--- config.mk ---
export PLATFORM = ihp-sg13g2
export DESIGN_NAME = uart_frame_parser
export DESIGN_NICKNAME = d
export VERILOG_FILES = /design/src/rtl/uart_frame_pkg.sv /design/src/rtl/frame_buf.sv /design/src/rtl/uart_frame_parser.sv
export SDC_FILE = /design/constraint.sdc
export NUM_CORES = 1
export LEC_CHECK = 0
export BUFFER_PORTS_ARGS = -buffer_cell sg13g2_buf_2
export CORE_ASPECT_RATIO = 0.6
export CORE_MARGIN = 20
export CORE_UTILIZATION = 30
export DETAILED_ROUTE_END_ITERATION = 8
export PLACE_DENSITY = 0.56
export SYNTH_ARGS = -nofsm -noshare
export SYNTH_HDL_FRONTEND = slang
export SYNTH_SLANG_ARGS = --single-unit
--- constraint.sdc ---
create_clock -name clk -period 3.7 [get_ports clk]
set_input_delay 0.555 -clock clk [delete_from_list [all_inputs] [get_ports clk]]
set_output_delay 0.555 -clock clk [all_outputs]
set_load 0.03 [all_outputs]
--- src/rtl/uart_frame_pkg.sv ---
// Shared definitions for the UART frame parser: state encoding, sync byte, default payload limit.
package uart_frame_pkg;
  typedef enum logic [2:0] {
    ST_HUNT,
    ST_LEN,
    ST_PAYLOAD,
    ST_CSUM,
    ST_DRAIN
  } state_t;

  localparam logic [7:0] SYNC_BYTE       = 8'hA5;
  localparam int         DEFAULT_MAX_LEN = 64;
endpackage

--- src/rtl/frame_buf.sv ---
// Payload store: DEPTH x 8 single-clock RAM, one write port, one registered read port.
module frame_buf #(
  parameter int DEPTH = 64,
  parameter int AW    = 6
) (
  input  logic          clk,
  input  logic          wr_en,
  input  logic [AW-1:0] wr_addr,
  input  logic [7:0]    wr_data,
  input  logic          rd_en,
  input  logic [AW-1:0] rd_addr,
  output logic [7:0]    rd_data
);
  logic [7:0] mem [DEPTH];

  always_ff @(posedge clk) begin
    if (wr_en) mem[wr_addr] <= wr_data;
    if (rd_en) rd_data <= mem[rd_addr];
  end
endmodule

--- src/rtl/uart_frame_parser.sv ---
// Parses A5/LEN/payload/XOR-checksum frames from a uart_rx byte handshake and drains verified payloads.
// Optional build macro FRAME_TIMEOUT_EN adds an inter-byte timeout inside a frame.
module uart_frame_parser #(
  parameter int MAX_LEN        = uart_frame_pkg::DEFAULT_MAX_LEN,
  parameter int TIMEOUT_CYCLES = 28125
) (
  input  logic       clk,
  input  logic       rst,
  input  logic [7:0] rx_data,
  input  logic       rx_available,
  output logic       rx_clear_available,
  output logic [7:0] out_data,
  output logic       out_valid,
  input  logic       out_ready,
  output logic       out_last,
  output logic       frame_ok,
  output logic       frame_err
);
  import uart_frame_pkg::*;

  localparam int         AW       = (MAX_LEN > 1) ? $clog2(MAX_LEN) : 1;
  localparam logic [7:0] MAX_LEN8 = 8'(MAX_LEN);

  if (MAX_LEN < 1 || MAX_LEN > 255 || TIMEOUT_CYCLES < 1) begin : g_bad_param
    $error("uart_frame_parser: parameter out of range");
  end

  state_t     state, state_d;
  logic [7:0] byte_q, len_q, csum_q, cnt_q, rd_idx_q;
  logic       take, got, advance, wr_en, rd_en;
  logic       ok_d, err_d, timeout;
  logic [7:0] rd_data;

  // A byte is latched on the consuming edge and processed in the following
  // cycle, which is exactly the cycle rx_clear_available is high.
  assign got     = rx_clear_available;
  assign take    = rx_available && !rx_clear_available && (state != ST_DRAIN);
  assign advance = (state == ST_DRAIN) && (!out_valid || out_ready);
  assign rd_en   = advance && (rd_idx_q != len_q);

  always_comb begin
    state_d = state;
    ok_d    = 1'b0;
    err_d   = 1'b0;
    wr_en   = 1'b0;
    case (state)
      ST_HUNT:    if (got && byte_q == SYNC_BYTE) state_d = ST_LEN;
      ST_LEN:     if (got) begin
                    if (byte_q == 8'd0 || byte_q > MAX_LEN8) begin
                      err_d   = 1'b1;
                      state_d = ST_HUNT;
                    end else begin
                      state_d = ST_PAYLOAD;
                    end
                  end
      ST_PAYLOAD: if (got) begin
                    wr_en = 1'b1;
                    if (cnt_q == len_q - 8'd1) state_d = ST_CSUM;
                  end
      ST_CSUM:    if (got) begin
                    if (byte_q == csum_q) begin
                      ok_d    = 1'b1;
                      state_d = ST_DRAIN;
                    end else begin
                      err_d   = 1'b1;
                      state_d = ST_HUNT;
                    end
                  end
      ST_DRAIN:   if (advance && rd_idx_q == len_q) state_d = ST_HUNT;
      default:    state_d = ST_HUNT;
    endcase
    if (timeout) begin
      err_d   = 1'b1;
      state_d = ST_HUNT;
    end
  end

  always_ff @(posedge clk) begin
    if (rst) begin
      state              <= ST_HUNT;
      rx_clear_available <= 1'b0;
      byte_q             <= 8'd0;
      len_q              <= 8'd0;
      csum_q             <= 8'd0;
      cnt_q              <= 8'd0;
      rd_idx_q           <= 8'd0;
      out_valid          <= 1'b0;
      out_last           <= 1'b0;
      frame_ok           <= 1'b0;
      frame_err          <= 1'b0;
    end else begin
      state              <= state_d;
      rx_clear_available <= take;
      if (take) byte_q <= rx_data;
      frame_ok  <= ok_d;
      frame_err <= err_d;
      if (state == ST_LEN && got) begin
        len_q  <= byte_q;
        csum_q <= byte_q;
        cnt_q  <= 8'd0;
      end
      if (wr_en) begin
        csum_q <= csum_q ^ byte_q;
        cnt_q  <= cnt_q + 8'd1;
      end
      if (ok_d)  rd_idx_q <= 8'd0;
      if (rd_en) rd_idx_q <= rd_idx_q + 8'd1;
      // The RAM read register is the output register; it only moves on advance.
      if (advance) begin
        out_valid <= rd_en;
        out_last  <= rd_en && (rd_idx_q == len_q - 8'd1);
      end
    end
  end

  assign out_data = out_valid ? rd_data : 8'h00;

`ifdef FRAME_TIMEOUT_EN
  localparam int TW = $clog2(TIMEOUT_CYCLES + 1);
  logic [TW-1:0] to_cnt;
  logic          in_frame;

  assign in_frame = state inside {ST_LEN, ST_PAYLOAD, ST_CSUM};
  assign timeout  = in_frame && !take && !got && (to_cnt == TW'(TIMEOUT_CYCLES - 1));

  always_ff @(posedge clk) begin
    if (rst || take || !in_frame) to_cnt <= '0;
    else if (!got)                to_cnt <= to_cnt + TW'(1);
  end
`else
  assign timeout = 1'b0;
`endif

  frame_buf #(.DEPTH(MAX_LEN), .AW(AW)) u_buf (
    .clk     (clk),
    .wr_en   (wr_en),
    .wr_addr (cnt_q[AW-1:0]),
    .wr_data (byte_q),
    .rd_en   (rd_en),
    .rd_addr (rd_idx_q[AW-1:0]),
    .rd_data (rd_data)
  );
endmodule

==> out/summary.json, run 1 <==
{
  "routing": {
    "route.vias.total": 16300,
    "viasPerCell": 6.12,
    "metal3_wirelength_um": 58800,
    "routed_wirelength_um": 105000,
    "detailedRoute.firstIterationViolations": 589,
    "wire_per_inst_um": 39.2,
    "firstDrtPassIters": 4,
    "post_drt_antenna_nets": 0,
    "wl_metal4_um": 615,
    "metal2_length_um": 45100,
    "drc": 0
  },
  "sta": {
    "tightest_slew_ns": 0.807,
    "fanout_violations": 1,
    "setup_viol": 0,
    "fin_worst_skew_ns": 0.0177,
    "rsz_0062_raised_after_global_routing": "false",
    "max-slew-margin-rel_pct": 67.8,
    "final_max_slew_viol_count": 0,
    "max_clock_freq_mhz": 426,
    "min_period_ns": 2.35,
    "post-route-period-util_pct": 63.4,
    "fin_hold_ws_ns": 0.309,
    "setup_total_negative_slack_ns": 0,
    "timing_hold_violations_final": 0
  },
  "finish": {
    "n_antenna_cell": 0,
    "sequential_area_um2": 27800,
    "post_route_cells_drive_above_1_share_pct": 6.45,
    "nNetsFinal": 2671,
    "multiInputGateArea_um2": 20000,
    "areaGrowthSynthToFinish_pct": 13.6,
    "fillCellCount": 10200
  },
  "synthesis": {
    "synth-seq-area-share_pct": 54.4,
    "synth.lib_cells_used.distinct": 42,
    "synth-compound-area-share_pct": 2.51,
    "yosys.area_share.simple_pct": 6.29,
    "synth.yosys.warnings": 1,
    "synthesis.instances": 2033,
    "synthesis.area_um2": 51100,
    "synth_mux_area_share_pct": 29.6,
    "ys_seq_elements": 568,
    "synth_comb_area_leader": "multiplexers",
    "avg_cell_area_syn_um2": 25.1,
    "synth_xor_xnor_area_share_pct": 0.795
  },
  "grt": {
    "grt.total_usage_pct": 6.55,
    "grt_first_pass_wirelength_um": 153000,
    "metal4_track_demand_over_resource_in_global_routing_pct": 0,
    "globalRoutemetal2Util_pct": 12.5,
    "grt_start_max_net_pins": 17,
    "first_global_vias": 18400,
    "global_route.overflow_total": 0,
    "metal3_usage_pct": 13.5,
    "grt_peak_use_layer": "Metal3",
    "antenna_found_initial": 0
  },
  "job": {
    "max_cap_viol_count": 0
  },
  "place": {
    "finalWeightedCongestion": 0.466,
    "port-buffer-count": 24,
    "dp_hpwl_um": 80200
  },
  "floorplanning": {
    "placeableCoreArea_um2": 167000,
    "tap-cell-count": 0,
    "floorplan.die.width_um": 573,
    "die_height_um": 360,
    "initial_utilization_pct": 30.6,
    "fp.dieArea_um2": 206000,
    "io_pins": 25,
    "rows": 83
  },
  "worst_setup_path": {
    "setup.worst_path.class": "register to register",
    "timing.critical_path.slowest_cell_delay_ns": 0.70,
    "cp_cell_sequence": "buf_1, nand2b_1, nor2_2, nand4_1, nor2_1, mux2_1",
    "setup.worst_path.start_class": "register",
    "timing.critical_path.arrival_ns": 2.56,
    "critPathCaptureType": "register",
    "worstPathMaxFanout": 8,
    "slowest_stage": "sg13g2_nor2_1",
    "critPathRequiredTime_ns": 3.91
  },
  "clocking": {
    "clk_root_buf": "sg13g2_buf_16",
    "clockBufferDepth": 3,
    "clock_sinks": 568,
    "cts.repair.resized": 0,
    "cts_buffer_count": 88,
    "cts_htree_levels": 4,
    "postCtsHoldBufs": 0,
    "post-cts-setup-buffers": 0,
    "cts_tree": "built",
    "insertion_delay_ns": 0.34,
    "clk_pin_slew_worst_paths_ns": 0.02
  },
  "pwr": {
    "static-leakage-power_nw": 7150,
    "worst_ir_drop_vdd_v": 0.00317,
    "p_per_area_nw_per_um2": 247
  },
  "outcome": {
    "status": "complete, but fails checks",
    "violations": "fanout limit"
  },
  "worst_hold_path": {
    "min-delay-path-class": "register to register"
  }
}
[final cells by class]
class	instances	area share (%)
Sequential cell	568	47.9
Multi-Input combinational cell	1202	34.5
Clock buffer	97	7.57
Tie cell	568	7.10
Timing Repair Buffer	218	2.82
Inverter	13	0.128
[placed cells by master, fill, tap and decap left out, types with 35 or more instances in the layout]
master / Yosys / final
sg13g2_o21ai_1: 35 / 35
sg13g2_nor2_1: 80 / 80
sg13g2_buf_16: 2 / 97
sg13g2_nand2_1: 72 / 72
sg13g2_mux2_1: 569 / 569
sg13g2_buf_1: 79 / 188
sg13g2_mux4_1: 126 / 126
sg13g2_dfrbpq_1: 568 / 568
sg13g2_a21oi_1: 57 / 57
sg13g2_tiehi: 1 / 568
[logic make-up (layout without fill, tap and decap cells)]
family | Yosys count | count (layout)
xor+xnor | 28 | 28
compound gates | 127 | 127
mux | 695 | 695
simple gates | 352 | 352
buf+inv | 262 | 328
flops | 568 | 568
other cells | 1 | 568
[per-layer routing]
metal   vias to the layer above  part of all wire (%)
Metal1                     8533                     -
Metal2                     7641                    43
Metal3                      147                    56
Metal4                        2                  0.59
Metal5                        -                 0.044
[flip-flops by register name, summed over array words and instances (netlist names)]
register            cells
len_q                   8
state                   3
frame_ok                1
u_buf.rd_data           8
csum_q                  8
rd_idx_q                8
byte_q                  8
u_buf.mem             512
cnt_q                   8
out_last                1
frame_err               1
rx_clear_available      1
out_valid               1
[metrics by stage]
stage	cell area [um2]	utilization (%)	total power, mW	cells	setup slack, ns
after detailed placement	53700	32.1	8.64	2569	1.37
after floorplan	55200	-	8.58	2600	2.26
after CTS	58100	34.8	14.4	2666	1.31
after global placement	53700	32.1	8.63	2569	1.39
after global routing	58100	34.8	14.6	2666	1.16
final	58100	34.8	14.3	2666	1.35
[path summary, 6_finish.rpt]
| kind | endpoint | cells past startpoint | slack, ns | start |
|---|---|---|---|---|
| min | csum_q[5] | 2 | 0.31 | csum_q[5] |
| max | u_buf.mem[45][3] | 6 | 1.35 | state[1] |
| max reg2reg | u_buf.mem[45][3] | 6 | 1.35 | state[1] |
| min reg2reg | csum_q[5] | 2 | 0.31 | csum_q[5] |
[critical path: cells and delay by family (launching register included)]
kind / cells / cell delay, ns
and+or+nand+nor: 4 / 1.57
DFF: 1 / 0.20
buffers and inverters: 1 / 0.16
muxes: 1 / 0.28
[synth_stat cells, drive strengths merged]
library cell | n | area (um2)
nor2 | 93 | 722
nand4 | 11 | 120
nand3b | 6 | 76.2
or3 | 2 | 25.4
and3 | 12 | 152
a21oi | 62 | 590
tiehi | 1 | 7.26
and2 | 24 | 220
mux2 | 569 | 10300
xor2 | 15 | 218
o21ai | 35 | 318
nand3 | 13 | 118
xnor2 | 13 | 189
and4 | 2 | 29.0
nand2 | 81 | 621
a21o | 3 | 39.9
a22oi | 15 | 163
or4 | 1 | 14.5
dfrbpq | 568 | 27800
nor4 | 22 | 283
buf | 249 | 3180
nand2b | 32 | 301
mux4 | 126 | 4800
nor2b | 23 | 216
nor3 | 19 | 216
a221oi | 12 | 174
inv | 13 | 74.4
or2 | 11 | 99.8
[power by group]
group          switching, mW  total (mW)  internal [mW]
combinational          0.180       0.223         0.0427
sequential            0.0121        8.36           8.34
clock                   1.94        5.76           3.80
total                   2.14        14.3           12.2
No activity file was read; power rests on OpenSTA's default activity.
==> inputs of run 2 (changes only) <==
==> constraint.sdc (replaced) <==
create_clock -name clk -period 2.4 [get_ports clk]
set_input_delay 0.36 -clock clk [delete_from_list [all_inputs] [get_ports clk]]
set_output_delay 0.36 -clock clk [all_outputs]
set_load 0.03 [all_outputs]
==> out/summary.json, run 2 (synthesis gave the netlist of run 1 again) <==
{
  "floorplanning": {
    "rows": 83,
    "fp.dieArea_um2": 206000,
    "placeableCoreArea_um2": 167000,
    "floorplan.die.width_um": 573,
    "io_pins": 25,
    "tap-cell-count": 0,
    "initial_utilization_pct": 30.6,
    "die_height_um": 360
  },
  "clocking": {
    "clockBufferDepth": 3,
    "insertion_delay_ns": 0.35,
    "cts_htree_levels": 4,
    "clk_pin_slew_worst_paths_ns": 0.03,
    "postCtsHoldBufs": 0,
    "cts_tree": "built",
    "clk_root_buf": "sg13g2_buf_16",
    "cts.repair.resized": 0,
    "clock_sinks": 568,
    "post-cts-setup-buffers": 0,
    "cts_buffer_count": 88
  },
  "sta": {
    "fanout_violations": 1,
    "fin_worst_skew_ns": 0.0211,
    "setup_slack_ns": 0.360,
    "max_clock_freq_mhz": 490,
    "post-route-period-util_pct": 85.0,
    "rsz_0062_raised_after_global_routing": "false",
    "fin_hold_ws_ns": 0.193,
    "tightest_slew_ns": 0.547,
    "timing_hold_violations_final": 0,
    "final_max_slew_viol_count": 0,
    "max-slew-margin-rel_pct": 78.2,
    "setup_viol": 0,
    "setup_total_negative_slack_ns": 0,
    "min_period_ns": 2.04
  },
  "pwr": {
    "p_per_area_nw_per_um2": 376,
    "static-leakage-power_nw": 7130,
    "worst_ir_drop_vdd_v": 0.00670,
    "tot_pwr_mw": 22.1
  },
  "grt": {
    "grt_start_max_net_pins": 17,
    "grt.total_usage_pct": 6.68,
    "antenna_found_initial": 0,
    "first_global_vias": 18700,
    "global_route.overflow_total": 0,
    "grt_first_pass_wirelength_um": 155000
  },
  "routing": {
    "detailedRoute.firstIterationViolations": 588,
    "drc": 0,
    "route.vias.total": 16500,
    "wire_per_inst_um": 39.0,
    "routed_wirelength_um": 106000,
    "viasPerCell": 6.06,
    "post_drt_antenna_nets": 0,
    "firstDrtPassIters": 4
  },
  "finish": {
    "layout_common_cells": "sg13g2_mux2_1, sg13g2_dfrbpq_1, sg13g2_tiehi",
    "n_antenna_cell": 0,
    "largest_register_ff_count": 512,
    "finalNonFillerCells": 2729,
    "nNetsFinal": 2734,
    "post_route_cells_drive_above_1_share_pct": 7.70,
    "most_common_cell_after_layout_fill_and_taps_aside": "sg13g2_mux2_1",
    "largest-register": "u_buf.mem",
    "areaGrowthSynthToFinish_pct": 14.9,
    "fillCellCount": 10100
  },
  "worst_setup_path": {
    "setup.worst_path.start_class": "register",
    "critPathCaptureType": "register",
    "critPathRequiredTime_ns": 2.61,
    "setup.worst_path.class": "register to register",
    "timing.critical_path.arrival_ns": 2.25,
    "worstPathMaxFanout": 8,
    "cp_cell_sequence": "nor2b_2, nand4_1, nand2b_1, nor2_1, buf_1, mux2_1",
    "rrSetupSlack_ns": 0.36,
    "slowest_stage": "sg13g2_nand2b_1",
    "timing.critical_path.slowest_cell_delay_ns": 0.42
  },
  "place": {
    "pre_cts_slack_ns": 0.412,
    "dp_hpwl_um": 82400,
    "port-buffer-count": 24,
    "finalWeightedCongestion": 0.462,
    "place_inst": 2632
  },
  "job": {
    "max_cap_viol_count": 0
  },
  "outcome": {
    "status": "complete, but fails checks",
    "violations": "fanout limit"
  },
  "worst_hold_path": {
    "min-delay-path-class": "primary input to register"
  }
}
-- run 2: cell count changes in the layout (fill, tap and decap cells not counted), sizes merged --
cell  delta
buf     +63
-- run 2: metrics by stage --
stage / instance area [um2] / util [%]
floorplan: 55200 / -
detailed placement: 54300 / 32.5
global placement: 54300 / 32.5
CTS: 58700 / 35.2
global route: 58700 / 35.2
finish: 58700 / 35.2
-- run 2: worst paths after layout --
check,start,endpoint,depth (start not counted)
hold reg to reg,u_buf.rd_data[6],u_buf.rd_data[6],2
setup reg to reg,rx_clear_available,u_buf.mem[48][6],6
hold / removal,rx_data[3],byte_q[3],3
setup / recovery,rx_clear_available,u_buf.mem[48][6],6
-- run 2: power by group --
group / switching [mW] / total [mW] / internal, mW
combinational: 0.278 / 0.344 / 0.0664
sequential: 0.0210 / 12.9 / 12.9
clock: 3.00 / 8.87 / 5.87
total: 3.29 / 22.1 / 18.8
-- run 2: critical path, delay by kind of cell (launching register included) --
kind                   cells  cell delay (ns)
buffers and inverters      1             0.28
flip-flops                 1             0.26
multiplexers               1             0.23
AND/OR/NAND/NOR            4             1.12
-- run 2: final cells by class --
cell class	count	area [um2]	area share [%]
flip-flops and latches	568	27800	47.4
multi-input cells	1202	20000	34.1
clock buffers	97	4400	7.49
tie cells	568	4120	7.02
repair buffers	281	2260	3.86
inverters	13	74.4	0.127
-- run 2: metal layers --
layer,up-vias,routed length [um],global-route usage (%)
Metal5,-,0,0
Metal4,0,675,0
Metal3,114,60100,13.8
Metal2,7768,45700,12.7
Metal1,8667,-,-
==> inputs of run 3 (changes only) <==
--- a/config.mk
+++ b/config.mk
@@ -10,7 +10,8 @@
 export CORE_MARGIN = 20
 export CORE_UTILIZATION = 30
 export DETAILED_ROUTE_END_ITERATION = 8
-export PLACE_DENSITY = 0.56
+export PLACE_DENSITY = 0.42
 export SYNTH_ARGS = -nofsm -noshare
 export SYNTH_HDL_FRONTEND = slang
+export SYNTH_HIERARCHICAL = 1
 export SYNTH_SLANG_ARGS = --single-unit
==> out/summary.json, run 3 <==
{
  "synthesis": {
    "synth_flop_type": "sg13g2_dfrbpq_1",
    "synth.largest_area_cell": "sg13g2_dfrbpq_1",
    "avg_cell_area_syn_um2": 24.5,
    "synth.yosys.warnings": 4,
    "synth.lib_cells_used.distinct": 38,
    "synthesis.instances": 2094,
    "synthTopCellsByArea": "sg13g2_dfrbpq_1, sg13g2_mux2_1, sg13g2_mux4_1",
    "most_frequent_cell_after_synthesis": "sg13g2_mux2_1",
    "synthesis.area_um2": 51300,
    "synth-seq-area-share_pct": 54.2,
    "ys_seq_elements": 568,
    "post_synth_most_frequent_cells": "sg13g2_mux2_1, sg13g2_dfrbpq_1, sg13g2_nor2_1",
    "synthDominantCellAreaShare_pct": 54.2
  },
  "grt": {
    "first_global_vias": 19000,
    "grt_first_pass_wirelength_um": 163000,
    "global_route.overflow_total": 0,
    "grt_start_max_net_pins": 17,
    "antenna_found_initial": 0,
    "grt.total_usage_pct": 7.11
  },
  "worst_setup_path": {
    "worstReg2RegStart": "rd_idx_q[4]",
    "timing.critical_path.arrival_ns": 2.51,
    "rrSetupSlack_ns": 0.10,
    "worst_r2r_endpoint": "u_buf/rd_data[0]",
    "setup.worst_path.start_class": "register",
    "critPathRequiredTime_ns": 2.61,
    "worstPathMaxFanout": 8,
    "setup.worst_path.class": "register to register",
    "worst_r2r_path_depth": 9,
    "critPathCaptureType": "register"
  },
  "sta": {
    "setup_total_negative_slack_ns": 0,
    "min_period_ns": 2.30,
    "fin_worst_skew_ns": 0.0162,
    "post-route-period-util_pct": 95.8,
    "setup_viol": 0,
    "max_clock_freq_mhz": 435,
    "tightest_slew_ns": 0.623,
    "fanout_violations": 1,
    "rsz_0062_raised_after_global_routing": "false",
    "final_max_slew_viol_count": 0,
    "max-slew-margin-rel_pct": 75.1,
    "timing_hold_violations_final": 0
  },
  "routing": {
    "drc": 0,
    "wire_per_inst_um": 40.3,
    "firstDrtPassIters": 4,
    "routed_wirelength_um": 114000,
    "post_drt_antenna_nets": 0,
    "route.vias.total": 17000,
    "viasPerCell": 6.00,
    "detailedRoute.firstIterationViolations": 574
  },
  "floorplanning": {
    "placeableCoreArea_um2": 169000,
    "fp.dieArea_um2": 207000,
    "io_pins": 25,
    "rows": 84,
    "tap-cell-count": 0,
    "die_height_um": 360,
    "floorplan.die.width_um": 574,
    "initial_utilization_pct": 30.3
  },
  "clocking": {
    "clock_sinks": 568,
    "post-cts-setup-buffers": 0,
    "postCtsHoldBufs": 0,
    "cts_buffer_count": 88,
    "cts_tree": "built",
    "clk_pin_slew_worst_paths_ns": 0.03,
    "cts_htree_levels": 4,
    "clk_root_buf": "sg13g2_buf_16",
    "insertion_delay_ns": 0.35,
    "clockBufferDepth": 3
  },
  "pwr": {
    "p_per_area_nw_per_um2": 374,
    "worst_ir_drop_vdd_v": 0.00445,
    "static-leakage-power_nw": 7230
  },
  "job": {
    "max_cap_viol_count": 0
  },
  "outcome": {
    "status": "complete, but fails checks",
    "violations": "fanout limit"
  },
  "finish": {
    "largest_register_ff_count": 512,
    "nNetsFinal": 2840,
    "largest-register": "u_buf/mem",
    "multiInputGateArea_um2": 20200,
    "finalCoreUtilization_pct": 34.9,
    "fillCellCount": 10400,
    "post_route_cells_drive_above_1_share_pct": 6.70,
    "layout_common_cells": "sg13g2_mux2_1, sg13g2_tiehi, sg13g2_dfrbpq_1",
    "most_common_cell_after_layout_fill_and_taps_aside": "sg13g2_mux2_1",
    "n_antenna_cell": 0,
    "finalNonFillerCells": 2835,
    "areaGrowthSynthToFinish_pct": 15.1,
    "sequential_area_um2": 27800
  },
  "worst_hold_path": {
    "min-delay-path-class": "primary input to register",
    "hold_crit_endpoint": "byte_q[4]",
    "min_delay_path_depth": 3,
    "hold_path_startpoint": "rx_data[4]"
  },
  "place": {
    "place_inst": 2738,
    "dp_hpwl_um": 87100,
    "finalWeightedCongestion": 0.466,
    "port-buffer-count": 24
  }
}
-- run 3: cell types whose count changed after synthesis, moves of 7 or more --
cell,previous run,this run
sg13g2_nor2_1,80,121
sg13g2_o21ai_1,35,57
sg13g2_mux4_1,126,106
sg13g2_buf_8,41,22
sg13g2_inv_1,11,28
sg13g2_mux2_1,569,585
sg13g2_buf_16,2,15
sg13g2_nand3_1,13,26
sg13g2_buf_1,79,71
sg13g2_buf_2,54,46
sg13g2_nand2_1,72,64
sg13g2_a21oi_1,57,64
sg13g2_and3_1,12,5
sg13g2_nand2_2,9,2
-- run 3: repair_timing --
| item | CTS | global route |
|---|---|---|
| resized for setup | 3 | 1 |
| endpoints found under the setup margin | 2 | 1 |
| pin swaps | 2 | 2 |
| hold endpoints to repair | 0 | 0 |
-- run 3: worst max-delay path by stage --
stage	start	endpoint	slack, ns	depth (start not counted)
after CTS	rd_idx_q[2]	u_buf/rd_data[0]	0.03	7
after global routing	rd_idx_q[2]	u_buf/rd_data[0]	0.02	7
after detailed placement	rd_idx_q[2]	u_buf/rd_data[2]	-0.09	8
after floorplan	rx_clear_available	u_buf/mem[6][0]	0.61	13
final	rd_idx_q[4]	u_buf/rd_data[0]	0.10	9
after global placement	rd_idx_q[4]	u_buf/rd_data[0]	-0.12	9
-- run 3: logic make-up after synthesis --
group | share of synthesized area [%]
and+or+nand+nor | 6.91
DFF | 54.2
other | 0.0283
muxes | 28.6
buffers and inverters | 6.42
AOI/OAI and AO/OA | 3.07
xor gates and xnor gates | 0.764
-- run 3: cell type report --
type,instances,share of cell area [%]
repair buffers,301,4.03
multi-input cells,1272,34.1
tie cells,568,6.98
inverters,29,0.270
flip-flops and latches,568,47.1
clock buffers,97,7.45
-- run 3: report_power, final --
| group | switching, mW | internal [mW] |
|---|---|---|
| Combinational | 0.257 | 0.0442 |
| Clock | 3.07 | 5.87 |
| Sequential | 0.0107 | 12.8 |
-- run 3: worst max-delay path, cell delays in order (launching register included) --
cell and delay, ns:
sg13g2_dfrbpq_2 0.27, sg13g2_buf_2 0.22, sg13g2_buf_2 0.20, sg13g2_buf_1 0.24, sg13g2_mux4_1 0.16, sg13g2_nand2b_1 0.08, sg13g2_o21ai_1 0.13, sg13g2_a22oi_1 0.28
sg13g2_nand4_1 0.48, sg13g2_nand2_1 0.09
-- run 3: through the flow --
step / area [um2] / hold slack [ns] / setup WS (ns) / power, mW
floorplan: 55400 / 0.273 / 0.608 / 13.1
global placement: 54600 / 0.286 / -0.122 / 13.2
detailed placement: 54600 / 0.298 / -0.0850 / 13.2
CTS: 59100 / 0.0913 / 0.0333 / 22.2
global route: 59100 / 0.0559 / 0.0189 / 22.6
finish: 59100 / 0.183 / 0.100 / 22.1
-- run 3: per-layer routing --
metal | wire length (um) | track usage, %
Metal2 | 50400 | 13.9
Metal3 | 62400 | 14.3
Metal4 | 935 | 0.0495
Metal5 | 503 | 0.107
